## config.mk

```make
export PLATFORM = asap7
export DESIGN_NAME = uart_rx_ctrl
export DESIGN_NICKNAME = d
export VERILOG_FILES = /design/src/rtl/uart_rx_pkg.sv /design/src/rtl/uart_rx_edge_bit_cnt.sv /design/src/rtl/uart_rx_ctrl.sv
export SDC_FILE = /design/constraint.sdc
export NUM_CORES = 1
export LEC_CHECK = 0
export ABC_AREA = 1
export BUFFER_PORTS_ARGS = -buffer_cell BUFx2_ASAP7_75t_R
export CAP_MARGIN = 40
export CORE_ASPECT_RATIO = 1.4
export CORE_MARGIN = 0.75
export CORE_UTILIZATION = 45
export CORNER = TC
export DETAILED_ROUTE_END_ITERATION = 16
export HOLD_SLACK_MARGIN = 6.0
export PLACE_DENSITY_LB_ADDON = 0.08
export SETUP_SLACK_MARGIN = 30.0
export SYNTH_ARGS = -nofsm -noshare
export SYNTH_HDL_FRONTEND = slang
export SYNTH_SLANG_ARGS = --single-unit
```

## constraint.sdc

```tcl
# times in ps, capacitances in fF
create_clock -name clk -period 595 [get_ports clk]
set_input_delay 119 -clock clk [delete_from_list [all_inputs] [get_ports clk]]
set_output_delay 119 -clock clk [all_outputs]
set_load 3 [all_outputs]
```

## src/rtl/uart_rx_pkg.sv

```systemverilog
// Shared types and constants for the UART receive path.
//   rx_state_e  receive sequencer states
//   PAR_EVEN / PAR_ODD  encodings of the par_typ input
//   majority3   2-of-3 vote used for bit oversampling
package uart_rx_pkg;

    typedef enum logic [2:0] {
        IDLE,
        START,
        DATA,
        PARITY,
        STOP
    } rx_state_e;

    localparam logic PAR_EVEN = 1'b0;
    localparam logic PAR_ODD  = 1'b1;

    function automatic logic majority3(input logic a, input logic b, input logic c);
        return (a & b) | (a & c) | (b & c);
    endfunction

endpackage

```

## src/rtl/uart_rx_edge_bit_cnt.sv

```systemverilog
// Oversampling edge counter and bit counter for the UART receiver.
//   clk, rst     clock, synchronous active-high reset
//   prescale     oversampling ratio of the current frame
//   clr          force both counters to 0 (priority over edge_en)
//   edge_en      advance edge_cnt; wraps to 0 after prescale-1
//   bit_en       advance bit_cnt at each bit end
//   bit_cnt      number of completed bits since the last clear
//   samp_lo      edge_cnt == prescale/2 - 1 (first sample)
//   samp_mid     edge_cnt == prescale/2     (second sample)
//   samp_pt      edge_cnt == prescale/2 + 1 (third sample, vote cycle)
//   bit_end      edge_cnt == prescale - 1
module uart_rx_edge_bit_cnt #(
    parameter int unsigned PRESCALE_W = 6,
    parameter int unsigned BIT_CNT_W  = 4
) (
    input  logic                  clk,
    input  logic                  rst,
    input  logic [PRESCALE_W-1:0] prescale,
    input  logic                  clr,
    input  logic                  edge_en,
    input  logic                  bit_en,
    output logic [BIT_CNT_W-1:0]  bit_cnt,
    output logic                  samp_lo,
    output logic                  samp_mid,
    output logic                  samp_pt,
    output logic                  bit_end
);

    logic [PRESCALE_W-1:0] edge_cnt_q, edge_cnt_d;
    logic [BIT_CNT_W-1:0]  bit_cnt_q, bit_cnt_d;
    logic [PRESCALE_W-1:0] half;

    assign half = prescale >> 1;

    always_comb begin
        samp_lo  = (edge_cnt_q == half - PRESCALE_W'(1));
        samp_mid = (edge_cnt_q == half);
        samp_pt  = (edge_cnt_q == half + PRESCALE_W'(1));
        bit_end  = (edge_cnt_q == prescale - PRESCALE_W'(1));
    end

    always_comb begin
        edge_cnt_d = edge_cnt_q;
        bit_cnt_d  = bit_cnt_q;
        if (clr) begin
            edge_cnt_d = '0;
            bit_cnt_d  = '0;
        end else if (edge_en) begin
            edge_cnt_d = bit_end ? '0 : edge_cnt_q + PRESCALE_W'(1);
            if (bit_en && bit_end) begin
                bit_cnt_d = bit_cnt_q + BIT_CNT_W'(1);
            end
        end
    end

    always_ff @(posedge clk) begin
        if (rst) begin
            edge_cnt_q <= '0;
            bit_cnt_q  <= '0;
        end else begin
            edge_cnt_q <= edge_cnt_d;
            bit_cnt_q  <= bit_cnt_d;
        end
    end

    assign bit_cnt = bit_cnt_q;

endmodule

```

## src/rtl/uart_rx_ctrl.sv

```systemverilog
// UART receive sequencer: start detection, 3-point majority oversampling,
// deserializer strobes, parity and stop checking.
//   clk, rst     clock, synchronous active-high reset
//   rx_in        synchronized serial line, idle high
//   prescale     oversampling ratio (even, 8..32), latched at start detection
//   par_en       frame carries a parity bit (latched at start detection)
//   par_typ      0 even / 1 odd parity (latched at start detection)
//   sampled_bit  voted value of the most recent bit
//   deser_en     strobe: deserializer shifts in sampled_bit
//   remove_data  strobe: deserializer clears its register
//   data_valid   pulse: frame received without error
//   par_err      parity mismatch, held until the next start
//   stp_err      stop bit low, held until the next start
module uart_rx_ctrl
    import uart_rx_pkg::*;
#(
    parameter int unsigned DATA_W     = 8,
    parameter int unsigned PRESCALE_W = 6
) (
    input  logic                  clk,
    input  logic                  rst,
    input  logic                  rx_in,
    input  logic [PRESCALE_W-1:0] prescale,
    input  logic                  par_en,
    input  logic                  par_typ,
    output logic                  sampled_bit,
    output logic                  deser_en,
    output logic                  remove_data,
    output logic                  data_valid,
    output logic                  par_err,
    output logic                  stp_err
);

    localparam int unsigned BIT_CNT_W = $clog2(DATA_W + 1);

    rx_state_e state_q, state_d;

    logic [PRESCALE_W-1:0] prescale_q, prescale_d;
    logic                  par_en_q, par_en_d;
    logic                  par_typ_q, par_typ_d;
    logic                  s0_q, s0_d;
    logic                  s1_q, s1_d;
    logic                  par_acc_q, par_acc_d;
    logic                  sampled_bit_q, sampled_bit_d;
    logic                  deser_en_q, deser_en_d;
    logic                  remove_data_q, remove_data_d;
    logic                  data_valid_q, data_valid_d;
    logic                  par_err_q, par_err_d;
    logic                  stp_err_q, stp_err_d;

    logic                  cnt_clr;
    logic                  cnt_en;
    logic                  bit_en;
    logic [PRESCALE_W-1:0] cnt_prescale;
    logic [BIT_CNT_W-1:0]  bit_cnt;
    logic                  samp_lo;
    logic                  samp_mid;
    logic                  samp_pt;
    logic                  bit_end;
    logic                  vote;

    // The detection cycle is edge 0 of the start bit, so the counter must
    // already see the new ratio before the latched copy is updated.
    assign cnt_prescale = (state_q == IDLE) ? prescale : prescale_q;

    uart_rx_edge_bit_cnt #(
        .PRESCALE_W (PRESCALE_W),
        .BIT_CNT_W  (BIT_CNT_W)
    ) u_edge_bit_cnt (
        .clk      (clk),
        .rst      (rst),
        .prescale (cnt_prescale),
        .clr      (cnt_clr),
        .edge_en  (cnt_en),
        .bit_en   (bit_en),
        .bit_cnt  (bit_cnt),
        .samp_lo  (samp_lo),
        .samp_mid (samp_mid),
        .samp_pt  (samp_pt),
        .bit_end  (bit_end)
    );

    // Third sample is the live input on the vote cycle.
    assign vote = majority3(s0_q, s1_q, rx_in);

    always_comb begin
        state_d       = state_q;
        prescale_d    = prescale_q;
        par_en_d      = par_en_q;
        par_typ_d     = par_typ_q;
        s0_d          = samp_lo  ? rx_in : s0_q;
        s1_d          = samp_mid ? rx_in : s1_q;
        par_acc_d     = par_acc_q;
        sampled_bit_d = sampled_bit_q;
        deser_en_d    = 1'b0;
        remove_data_d = 1'b0;
        data_valid_d  = 1'b0;
        par_err_d     = par_err_q;
        stp_err_d     = stp_err_q;
        cnt_clr       = 1'b0;
        cnt_en        = 1'b1;
        bit_en        = 1'b0;

        if (state_q != IDLE && samp_pt) begin
            sampled_bit_d = vote;
        end

        unique case (state_q)
            IDLE: begin
                cnt_clr = 1'b1;
                cnt_en  = 1'b0;
                if (!rx_in) begin
                    state_d       = START;
                    cnt_clr       = 1'b0;
                    cnt_en        = 1'b1;
                    prescale_d    = prescale;
                    par_en_d      = par_en;
                    par_typ_d     = par_typ;
                    par_acc_d     = 1'b0;
                    remove_data_d = 1'b1;
                    par_err_d     = 1'b0;
                    stp_err_d     = 1'b0;
                end
            end
            START: begin
                if (samp_pt && vote) begin
                    // Start bit did not hold low: treat as a line glitch.
                    state_d = IDLE;
                    cnt_clr = 1'b1;
                end else if (bit_end) begin
                    state_d = DATA;
                end
            end
            DATA: begin
                bit_en = 1'b1;
                if (samp_pt) begin
                    deser_en_d = 1'b1;
                    par_acc_d  = par_acc_q ^ vote;
                end
                if (bit_end && bit_cnt == BIT_CNT_W'(DATA_W - 1)) begin
                    state_d = par_en_q ? PARITY : STOP;
                end
            end
            PARITY: begin
                if (samp_pt) begin
                    par_err_d = vote != (par_acc_q ^ (par_typ_q == PAR_ODD));
                end
                if (bit_end) begin
                    state_d = STOP;
                end
            end
            STOP: begin
                if (samp_pt) begin
                    // Leave before the stop bit ends so a following start bit
                    // is caught on its first edge.
                    stp_err_d    = ~vote;
                    data_valid_d = vote & ~par_err_q;
                    state_d      = IDLE;
                    cnt_clr      = 1'b1;
                end
            end
            default: begin
                state_d = IDLE;
                cnt_clr = 1'b1;
            end
        endcase
    end

    always_ff @(posedge clk) begin
        if (rst) begin
            state_q       <= IDLE;
            prescale_q    <= '0;
            par_en_q      <= 1'b0;
            par_typ_q     <= 1'b0;
            s0_q          <= 1'b0;
            s1_q          <= 1'b0;
            par_acc_q     <= 1'b0;
            sampled_bit_q <= 1'b0;
            deser_en_q    <= 1'b0;
            remove_data_q <= 1'b0;
            data_valid_q  <= 1'b0;
            par_err_q     <= 1'b0;
            stp_err_q     <= 1'b0;
        end else begin
            state_q       <= state_d;
            prescale_q    <= prescale_d;
            par_en_q      <= par_en_d;
            par_typ_q     <= par_typ_d;
            s0_q          <= s0_d;
            s1_q          <= s1_d;
            par_acc_q     <= par_acc_d;
            sampled_bit_q <= sampled_bit_d;
            deser_en_q    <= deser_en_d;
            remove_data_q <= remove_data_d;
            data_valid_q  <= data_valid_d;
            par_err_q     <= par_err_d;
            stp_err_q     <= stp_err_d;
        end
    end

    assign sampled_bit = sampled_bit_q;
    assign deser_en    = deser_en_q;
    assign remove_data = remove_data_q;
    assign data_valid  = data_valid_q;
    assign par_err     = par_err_q;
    assign stp_err     = stp_err_q;

endmodule

```

==> results of run 1 <==
==> per-stage QoR <==
| step | power, mW | std cells | util, % | hold slack (ps) |
|---|---|---|---|---|
| 2_1_floorplan | 0.387 | 293 | - | 51.4 |
| 3_3_place_gp | 0.400 | 381 | 48.8 | 52.8 |
| 3_5_place_dp | 0.401 | 381 | 48.8 | 53.3 |
| 4_1_cts | 0.433 | 388 | 49.5 | 52.6 |
| 5_1_grt | 0.450 | 388 | 49.5 | 55.5 |
| 6_report | 0.430 | 388 | 49.5 | 52.5 |
==> layout make-up <==
type | count | area (um2) | area share [%]
inverter | 45 | 2.03 | 5.14
timing repair buffer | 17 | 1.25 | 3.18
clock inverter | 1 | 0.0729 | 0.185
tap | 78 | 2.27 | 5.77
multi-input combinational | 211 | 24.6 | 62.3
sequential | 30 | 8.75 | 22.2
clock buffer | 6 | 0.481 | 1.22
==> power breakdown <==
group          internal [mW]  leakage (nW)  switching (mW)  total [mW]
sequential            0.0850          6.68          0.0155       0.101
clock                 0.0123         0.554          0.0210      0.0333
combinational          0.116          23.1           0.180       0.297
==> per-layer routing <==
metal	GRT usage, %	share of wire [%]	vias to the layer above
M7	0	0	-
M6	0	0	0
M5	2.15	2.4	0
M4	1.82	4.4	13
M3	16.9	54	59
M2	16.9	39	1210
M1	-	-	965
==> cell usage in the layout (no fill, tap or decap), types with 2 or more instances in the layout <==
cell / count
INVx1: 44
NAND2x1: 39
OAI21x1: 32
DFFHQNx1: 30
NOR2x1: 25
XOR2x2: 23
BUFx2: 21
AOI21x1: 20
OA21x2: 14
AO21x1: 9
AND3x1: 7
AND2x2: 6
NOR3x2: 6
NOR2x2: 5
NAND2x2: 4
NAND3x1: 4
OA211x2: 4
OR3x1: 4
AND2x4: 3
AND5x1: 2
==> final timing paths <==
path | start | to | slack, ps
setup reg to reg | state_q[1] | u_edge_bit_cnt.bit_cnt[2] | 83
hold reg to reg | s0_q | s0_q | 52
setup / recovery | state_q[1] | u_edge_bit_cnt.bit_cnt[2] | 83
hold / removal | s0_q | s0_q | 52
==> worst max-delay path: stages (launching register included) <==
cell and delay (ps):
DFFHQNx1 80, NAND2x2 51, NOR2x2 36, NAND2x1 32, NAND2x2 19, NAND2x1 21
NOR2x1 20, XOR2x2 38, NOR2x1 15, AND2x4 28, NAND2x1 18, NAND2x1 12
AO21x1 86, AOI21x1 32
==> registers in the layout (all words and copies together), names as in the netlist <==
register,count
par_err,1
u_edge_bit_cnt.edge_cnt_q,6
u_edge_bit_cnt.bit_cnt,4
s1_q,1
state_q,3
s0_q,1
par_en_q,1
data_valid,1
remove_data,1
sampled_bit,1
deser_en,1
prescale_q,6
par_acc_q,1
par_typ_q,1
stp_err,1
==> cell families after synthesis <==
group / count (synthesis) / synth area share [%]
buf+inv: 52 / 8.82
fa+ha+maj: 1 / 0.359
simple gates: 108 / 32.8
xor+xnor: 23 / 10.1
compound gates: 79 / 23.9
flops: 30 / 23.9
==> metrics, run 1 <==
Fin. Hold Viols 0; top-count cell post-synth INVx1; # Post-CTS Setup Buffers 0; I/O Pins 17; relative slew slack 39.5%; initial DRC count 28; Syn Area/Cell 0.125 um2; first-pass GRT wire length 1080 um; Clock Latency Late Sink 52 ps; core area 79.6 um2; Max Cap Viol 0; Yosys reg bits 30; Core Rows 39; fin crit share 86.0%; Starting Density 45.9%; vias in the first global route 2,230; placed cell areas 38.9 um2; M4 wire len 28 um; area growth from synthesis to layout 7.90%; pwr dens 10,900 nW/um2; Most used DFF post-synth DFFHQNx1; TritonCTS clock tree done; n_diodes 0; wire per inst 1.63 um; critical path class flip-flop to flip-flop; ys async rst share 0%; status completed; Die Height 12.2 um; synth warn 1; die width 9.12 um; CTS Hold Bufs 0; Final Wtd Congestion 0.554; Fin Setup TNS 0 ps; H-tree levels 2; via count 2,247; fin crit period 512 ps; setup violators final 0; final wirelength 633 um; worst hold path stage count 1; post_cts resized 0; crit-path max FO 12; share of layout cells above drive strength 1 30.0%; grt ovf 0; CP arrival 546 ps; Synth top area share 23.9%; post-synthesis sequential area ratio 23.9%; clock slew at reported path FFs 28 ps; worst reg-to-reg path cell count 13; Worst Hold Class flip-flop to flip-flop; largest cells by area after synthesis DFFHQNx1, OAI21x1, XOR2x2; # fillers 453; post-synthesis cell count 293; Worst Path Required 630 ps; total global-route track usage 7.83%; via density per instance 5.79; M2 wire length 249 um; DRC errors left 0; Slew Limit Fails 0; largest net degree at the start of global routing 19; dpl hpwl 523 um; Setup crit start kind flip-flop; Root Buffer BUFx2; post-route ant nets 0; syn nets 304; Pre-Repair DR Iteration Count 2; unrepaired setup endpoints after global routing false; Max rail drop VDD 2630 uV; Post-Syn Area 36.5 um2; clock sinks 30; Synth area leader DFFHQNx1; fin nets 321; Leak 30.4 nW; synth unique cells 28; critical path endpoint category flip-flop; clock buffer depth 2; Design Area, Final 39.4 um2; skew final 4.96 ps; worst-margin pin slew 194 ps; CTS Buf Count 5; Port Buffers 16; wire length on M3 340 um; Post-synth top cells INVx1, NAND2x1, OAI21x1; dpl ws 95.5 ps; die area 111 um2; final worst slack 83.4 ps; Max Fclk 1950 MHz
Note: power is estimated with default switching activity, not from simulation.
==> run 2, diff against run 1 <==
CTS_BUF_LIST = BUFx8_ASAP7_75t_R   (was not set)
==> metrics, run 2 (synthesized netlist as in run 1, its figures left out) <==
Clock Power Share 12.4% (+4.7 points); initial DRC count 21 (-25%); Slew Limit Fails 0 (unchanged); Core Rows 39 (unchanged); dpl hpwl 523 um (unchanged); fin crit period 509 ps (-2.98 ps); die area 111 um2 (unchanged); Fin. Hold Viols 0 (unchanged); post-route ant nets 0 (unchanged); CP dominant cell by count NAND2x1; total global-route track usage 7.88% (+0.053 points); pwr dens 11,400 nW/um2 (+4.1%); I/O Pins 17 (unchanged); Root Buffer BUFx8; final wirelength 632 um (-0.16%); fin nets 321 (unchanged); setup violators final 0 (unchanged); area growth from synthesis to layout 9.46%; vias in the first global route 2,235 (+0.22%); Worst Hold Class flip-flop to flip-flop; Fin Setup TNS 0 ps (unchanged); DRC errors left 0 (unchanged); share of layout cells above drive strength 1 30.0% (unchanged); grt ovf 0 (unchanged); H-tree levels 2 (unchanged); # fillers 445 (-1.8%); fin crit share 85.5% (-0.50 points); wire per inst 1.63 um (-0.16%); hold_ws 53.2 ps (+0.684 ps); clock slew at reported path FFs 13 ps (-15 ps); Worst Setup SP state_q[1]; critical-path cell list NAND2x2, NOR2x2, NAND2x1, NAND2x2, NAND2x1, NOR2x1, XOR2x2, NOR2x1, AND2x4, NAND2x1, NAND2x1, AO21x1, AOI21x1; Final Wtd Congestion 0.554 (unchanged); worst reg-to-reg path cell count 13 (unchanged); reg2reg setup slack 86 ps (+3 ps); via density per instance 5.82 (+0.45%); fin util 50.2% (+0.71 points); Leak 31.3 nW (+3.1%); skew final 1.90 ps (-3.06 ps); worst path bufs/invs 0 (unchanged); Die Height 12.2 um (unchanged); worst r2r dst u_edge_bit_cnt.bit_cnt[2]; worst-margin pin slew 193 ps (-0.517 ps); Setup crit start kind flip-flop; post_cts resized 0 (unchanged); largest net degree at the start of global routing 19 (unchanged); Pre-Repair DR Iteration Count 2 (unchanged); Pint 0.237 mW (+11%); commonest non-fill, non-tap cell in the layout INVx1; via count 2,257 (+0.45%); Max Fclk 1970 MHz (+0.59%); Switching Share 47.8% (-2.5 points); fin cells 388 (unchanged); Net Switching 0.217 mW (+0.26%); Worst path max stage delay 87 ps (about the same); Crit path max-delay family simple AND/OR/NAND/NOR gates; placed insts 381 (unchanged); stages on the worst setup path 13 (unchanged); Max rail drop VDD 2640 uV (+0.32%); Worst Path Required 624 ps (-6 ps); worst reg2reg startpoint state_q[1]; most frequent cells in the layout INVx1, NAND2x1, OAI21x1; TritonCTS clock tree done; Max Cap Viol 0 (unchanged); core area 79.6 um2 (unchanged); n_diodes 0 (unchanged); Reg power frac 22.3% (-1.1 points); critical path endpoint category flip-flop; Clock Latency Late Sink 47 ps (-5 ps); crit-path max FO 12 (unchanged); unrepaired setup endpoints after global routing false; CTS Buf Count 5 (unchanged); die width 9.12 um (unchanged); CP arrival 537 ps (-9 ps); clock sinks 30 (unchanged); relative slew slack 39.6% (+0.16 points); Port Buffers 16 (unchanged); Starting Density 45.9% (unchanged); first-pass GRT wire length 1080 um (+0.19%); # Post-CTS Setup Buffers 0 (unchanged); status completed; Comb power frac 65.2% (-3.7 points); Slowest-stage cell, CP AO21x1; Worst setup endpoint u_edge_bit_cnt.bit_cnt[2]; critical path class flip-flop to flip-flop; CTS Hold Bufs 0 (unchanged); clock buffer depth 2 (unchanged)
==> run 2: changes by cell type in the layout (fill, tap and decap cells not counted) <==
cell    change
BUFx8       +6
BUFx4f      -1
BUFx2       -5
==> run 2: layout make-up <==
| class | instances | area [um2] | share of cell area, % |
|---|---|---|---|
| Inverter | 45 | 2.03 | 5.07 |
| Multi-Input combinational cell | 211 | 24.6 | 61.4 |
| Tap cell | 78 | 2.27 | 5.69 |
| Clock buffer | 6 | 1.05 | 2.62 |
| Timing Repair Buffer | 17 | 1.25 | 3.14 |
| Clock inverter | 1 | 0.0729 | 0.182 |
| Sequential cell | 30 | 8.75 | 21.9 |
==> run 2: worst min-delay path by stage <==
stage	from	endpoint	slack (ps)	cells past startpoint
final	s0_q	s0_q	53	1
after global routing	s0_q	s0_q	56	1
after CTS	s0_q	s0_q	53	1
after detailed placement	s0_q	s0_q	53	1
after global placement	s0_q	s0_q	53	1
after floorplan	s0_q	s0_q	51	1
==> run 2: routing by layer <==
layer / track usage, % / vias to the layer above / routed length [um]
M7: 0 / - / 0
M1: - / 965 / -
M5: 2.38 / 0 / 16
M6: 0 / 0 / 0
M4: 1.93 / 18 / 27
M3: 16.8 / 62 / 340
M2: 17.0 / 1212 / 248
==> run 2: power groups by stage <==
stage | clock network [mW] | registers (mW) | logic (mW)
floorplan | 0 | 0.0996 | 0.287
global placement | 0 | 0.104 | 0.297
detailed placement | 0 | 0.104 | 0.297
CTS | 0.0575 | 0.102 | 0.298
global route | 0.0600 | 0.103 | 0.312
finish | 0.0565 | 0.101 | 0.296
==> run 2: stage by stage <==
stage / setup WS [ps] / power [mW] / instance area (um2)
after floorplan: 186 / 0.387 / 36.5
after global placement: 101 / 0.400 / 38.9
after detailed placement: 95.5 / 0.401 / 38.9
after CTS: 88.3 / 0.457 / 40.0
after global routing: 67.5 / 0.475 / 40.0
final: 86.4 / 0.454 / 40.0
==> run 3, diff against run 2 <==
BUFFER_PORTS_ARGS = not set   (was -buffer_cell BUFx2_ASAP7_75t_R)
CTS_CLUSTER_SIZE = 28   (was not set)
DONT_BUFFER_PORTS = 1   (was not set)
==> metrics, run 3 (synthesized netlist as in run 1, its figures left out) <==
status completed; # Post-CTS Setup Buffers 0 (unchanged); Leak 29.9 nW (-4.5%); Worst path max stage delay 86 ps (about the same); I/O Pins 17 (unchanged); Max rail drop VDD 2500 uV (-5.3%); placed insts 364 (-4.5%); via density per instance 5.98 (+2.8%); Crit path max-delay family simple AND/OR/NAND/NOR gates; Root Buffer BUFx8; hold path startpoint s0_q; vias in the first global route 2,080 (-6.9%); hold_ws 53.6 ps (+0.479 ps); TritonCTS clock tree done; worst r2r dst u_edge_bit_cnt.bit_cnt[1]; via count 2,225 (-1.4%); worst reg-to-reg path cell count 13 (unchanged); DRC errors left 0 (unchanged); Pre-Repair DR Iteration Count 3 (+1); crit-path max FO 12 (unchanged); skew final 1.83 ps (-0.0628 ps); area growth from synthesis to layout 6.23%; largest net degree at the start of global routing 19 (unchanged); Max Fclk 1970 MHz (+0.25%); clock buffer depth 2 (unchanged); relative slew slack 39.4% (-0.19 points); die width 9.12 um (unchanged); worst reg2reg startpoint state_q[1]; wire per inst 1.68 um (+3.3%); worst hold path stage count 1 (unchanged); Final Wtd Congestion 0.561 (+1.3%); Max Cap Viol 0 (unchanged); Die Height 12.2 um (unchanged); Setup crit start kind flip-flop; CTS Buf Count 5 (unchanged); share of layout cells above drive strength 1 26.2% (-3.8 points); post-route ant nets 0 (unchanged); total global-route track usage 7.52% (-0.36 points); clock slew at reported path FFs 15 ps (+2 ps); CP arrival 537 ps (about the same); Slew Limit Fails 0 (unchanged); worst path bufs/invs 0 (unchanged); Fin. Hold Viols 0 (unchanged); post_cts resized 0 (unchanged); Starting Density 45.9% (unchanged); final worst slack 87.6 ps (+1.27 ps); fin cells 372 (-4.1%); H-tree levels 2 (unchanged); fin nets 304 (-5.3%); pwr dens 11,600 nW/um2 (+2.5%); reg2reg setup slack 88 ps (about the same); wire length on M3 335 um (-1.5%); unrepaired setup endpoints after global routing false; Port Buffers 0 (-16); core area 79.6 um2 (unchanged); clock sinks 30 (unchanged); most frequent cells in the layout INVx1, NAND2x1, OAI21x1; CP dominant cell by count NAND2x1; Clock Latency Late Sink 47 ps (about the same); first-pass GRT wire length 1020 um (-5.2%); critical-path cell list NAND2x2, NOR2x2, NAND2x1, NAND2x2, NAND2x1, NOR2x1, XOR2x2, NOR2x1, AND2x4, NAND2x1, NAND2x1, AO21x1, AOI21x1; total power 0.452 mW (-0.50%); critical path class flip-flop to flip-flop; critical path endpoint category flip-flop; worst hold endpoint s0_q; dpl ws 96.1 ps (+0.597 ps); n_diodes 0 (unchanged); placed cell areas 37.6 um2 (-3.2%); final wirelength 626 um (-0.95%); Slowest-stage cell, CP AO21x1; fin crit share 85.3% (-0.21 points); dpl hpwl 513 um (-1.9%); worst-margin pin slew 194 ps (+0.602 ps); M4 wire len 30 um (+11%); fin util 48.8% (-1.5 points); Worst Path Required 625 ps (about the same); setup violators final 0 (unchanged); Core Rows 39 (unchanged); fin crit period 507 ps (-1.27 ps); CTS Hold Bufs 0 (unchanged); Design Area, Final 38.8 um2 (-3.0%); Worst Hold Class flip-flop to flip-flop; grt ovf 0 (unchanged); die area 111 um2 (unchanged); M2 wire length 244 um (-1.6%); commonest non-fill, non-tap cell in the layout INVx1; Fin Setup TNS 0 ps (unchanged); initial DRC count 34 (+62%)
-- run 3: cell count changes in the layout (fill, tap and decap cells not counted), sizes merged --
cell | previous run | this run
INV | 46 | 47
BUF | 23 | 6
-- run 3: per-layer routing --
layer | up-vias | share of wire, % | GRT usage [%]
M4 | 15 | 4.8 | 1.82
M1 | 932 | - | -
M5 | 0 | 2.6 | 2.30
M6 | 0 | 0 | 0
M2 | 1218 | 39 | 16.0
M3 | 60 | 54 | 16.2
M7 | - | 0 | 0
-- run 3: how the worst max path moves through the flow --
stage          startpoint                           end  slack [ps]  depth (start not counted)
2_1_floorplan  state_q[1]     u_edge_bit_cnt.bit_cnt[0]         186                         14
3_3_place_gp   state_q[1]     u_edge_bit_cnt.bit_cnt[1]         101                         13
3_5_place_dp   state_q[1]     u_edge_bit_cnt.bit_cnt[3]          96                         13
4_1_cts        state_q[1]  u_edge_bit_cnt.edge_cnt_q[0]          89                         13
5_1_grt        state_q[1]     u_edge_bit_cnt.bit_cnt[0]          66                         13
6_report       state_q[1]     u_edge_bit_cnt.bit_cnt[1]          88                         13
-- run 3: power by group --
| group | switching (mW) | internal, mW | leakage, nW |
|---|---|---|---|
| Sequential | 0.0153 | 0.0859 | 6.68 |
| Clock | 0.0237 | 0.0353 | 1.59 |
| Combinational | 0.178 | 0.114 | 21.6 |
| Total | 0.217 | 0.235 | 29.9 |
-- run 3: area by class of cell --
type | count | area [um2]
flip-flops and latches | 30 | 8.75
well taps | 78 | 2.27
fillers | 439 | 40.8
clock buffers | 6 | 1.05
multi-input cells | 211 | 24.6
clock inverters | 2 | 0.146
inverters | 45 | 2.03
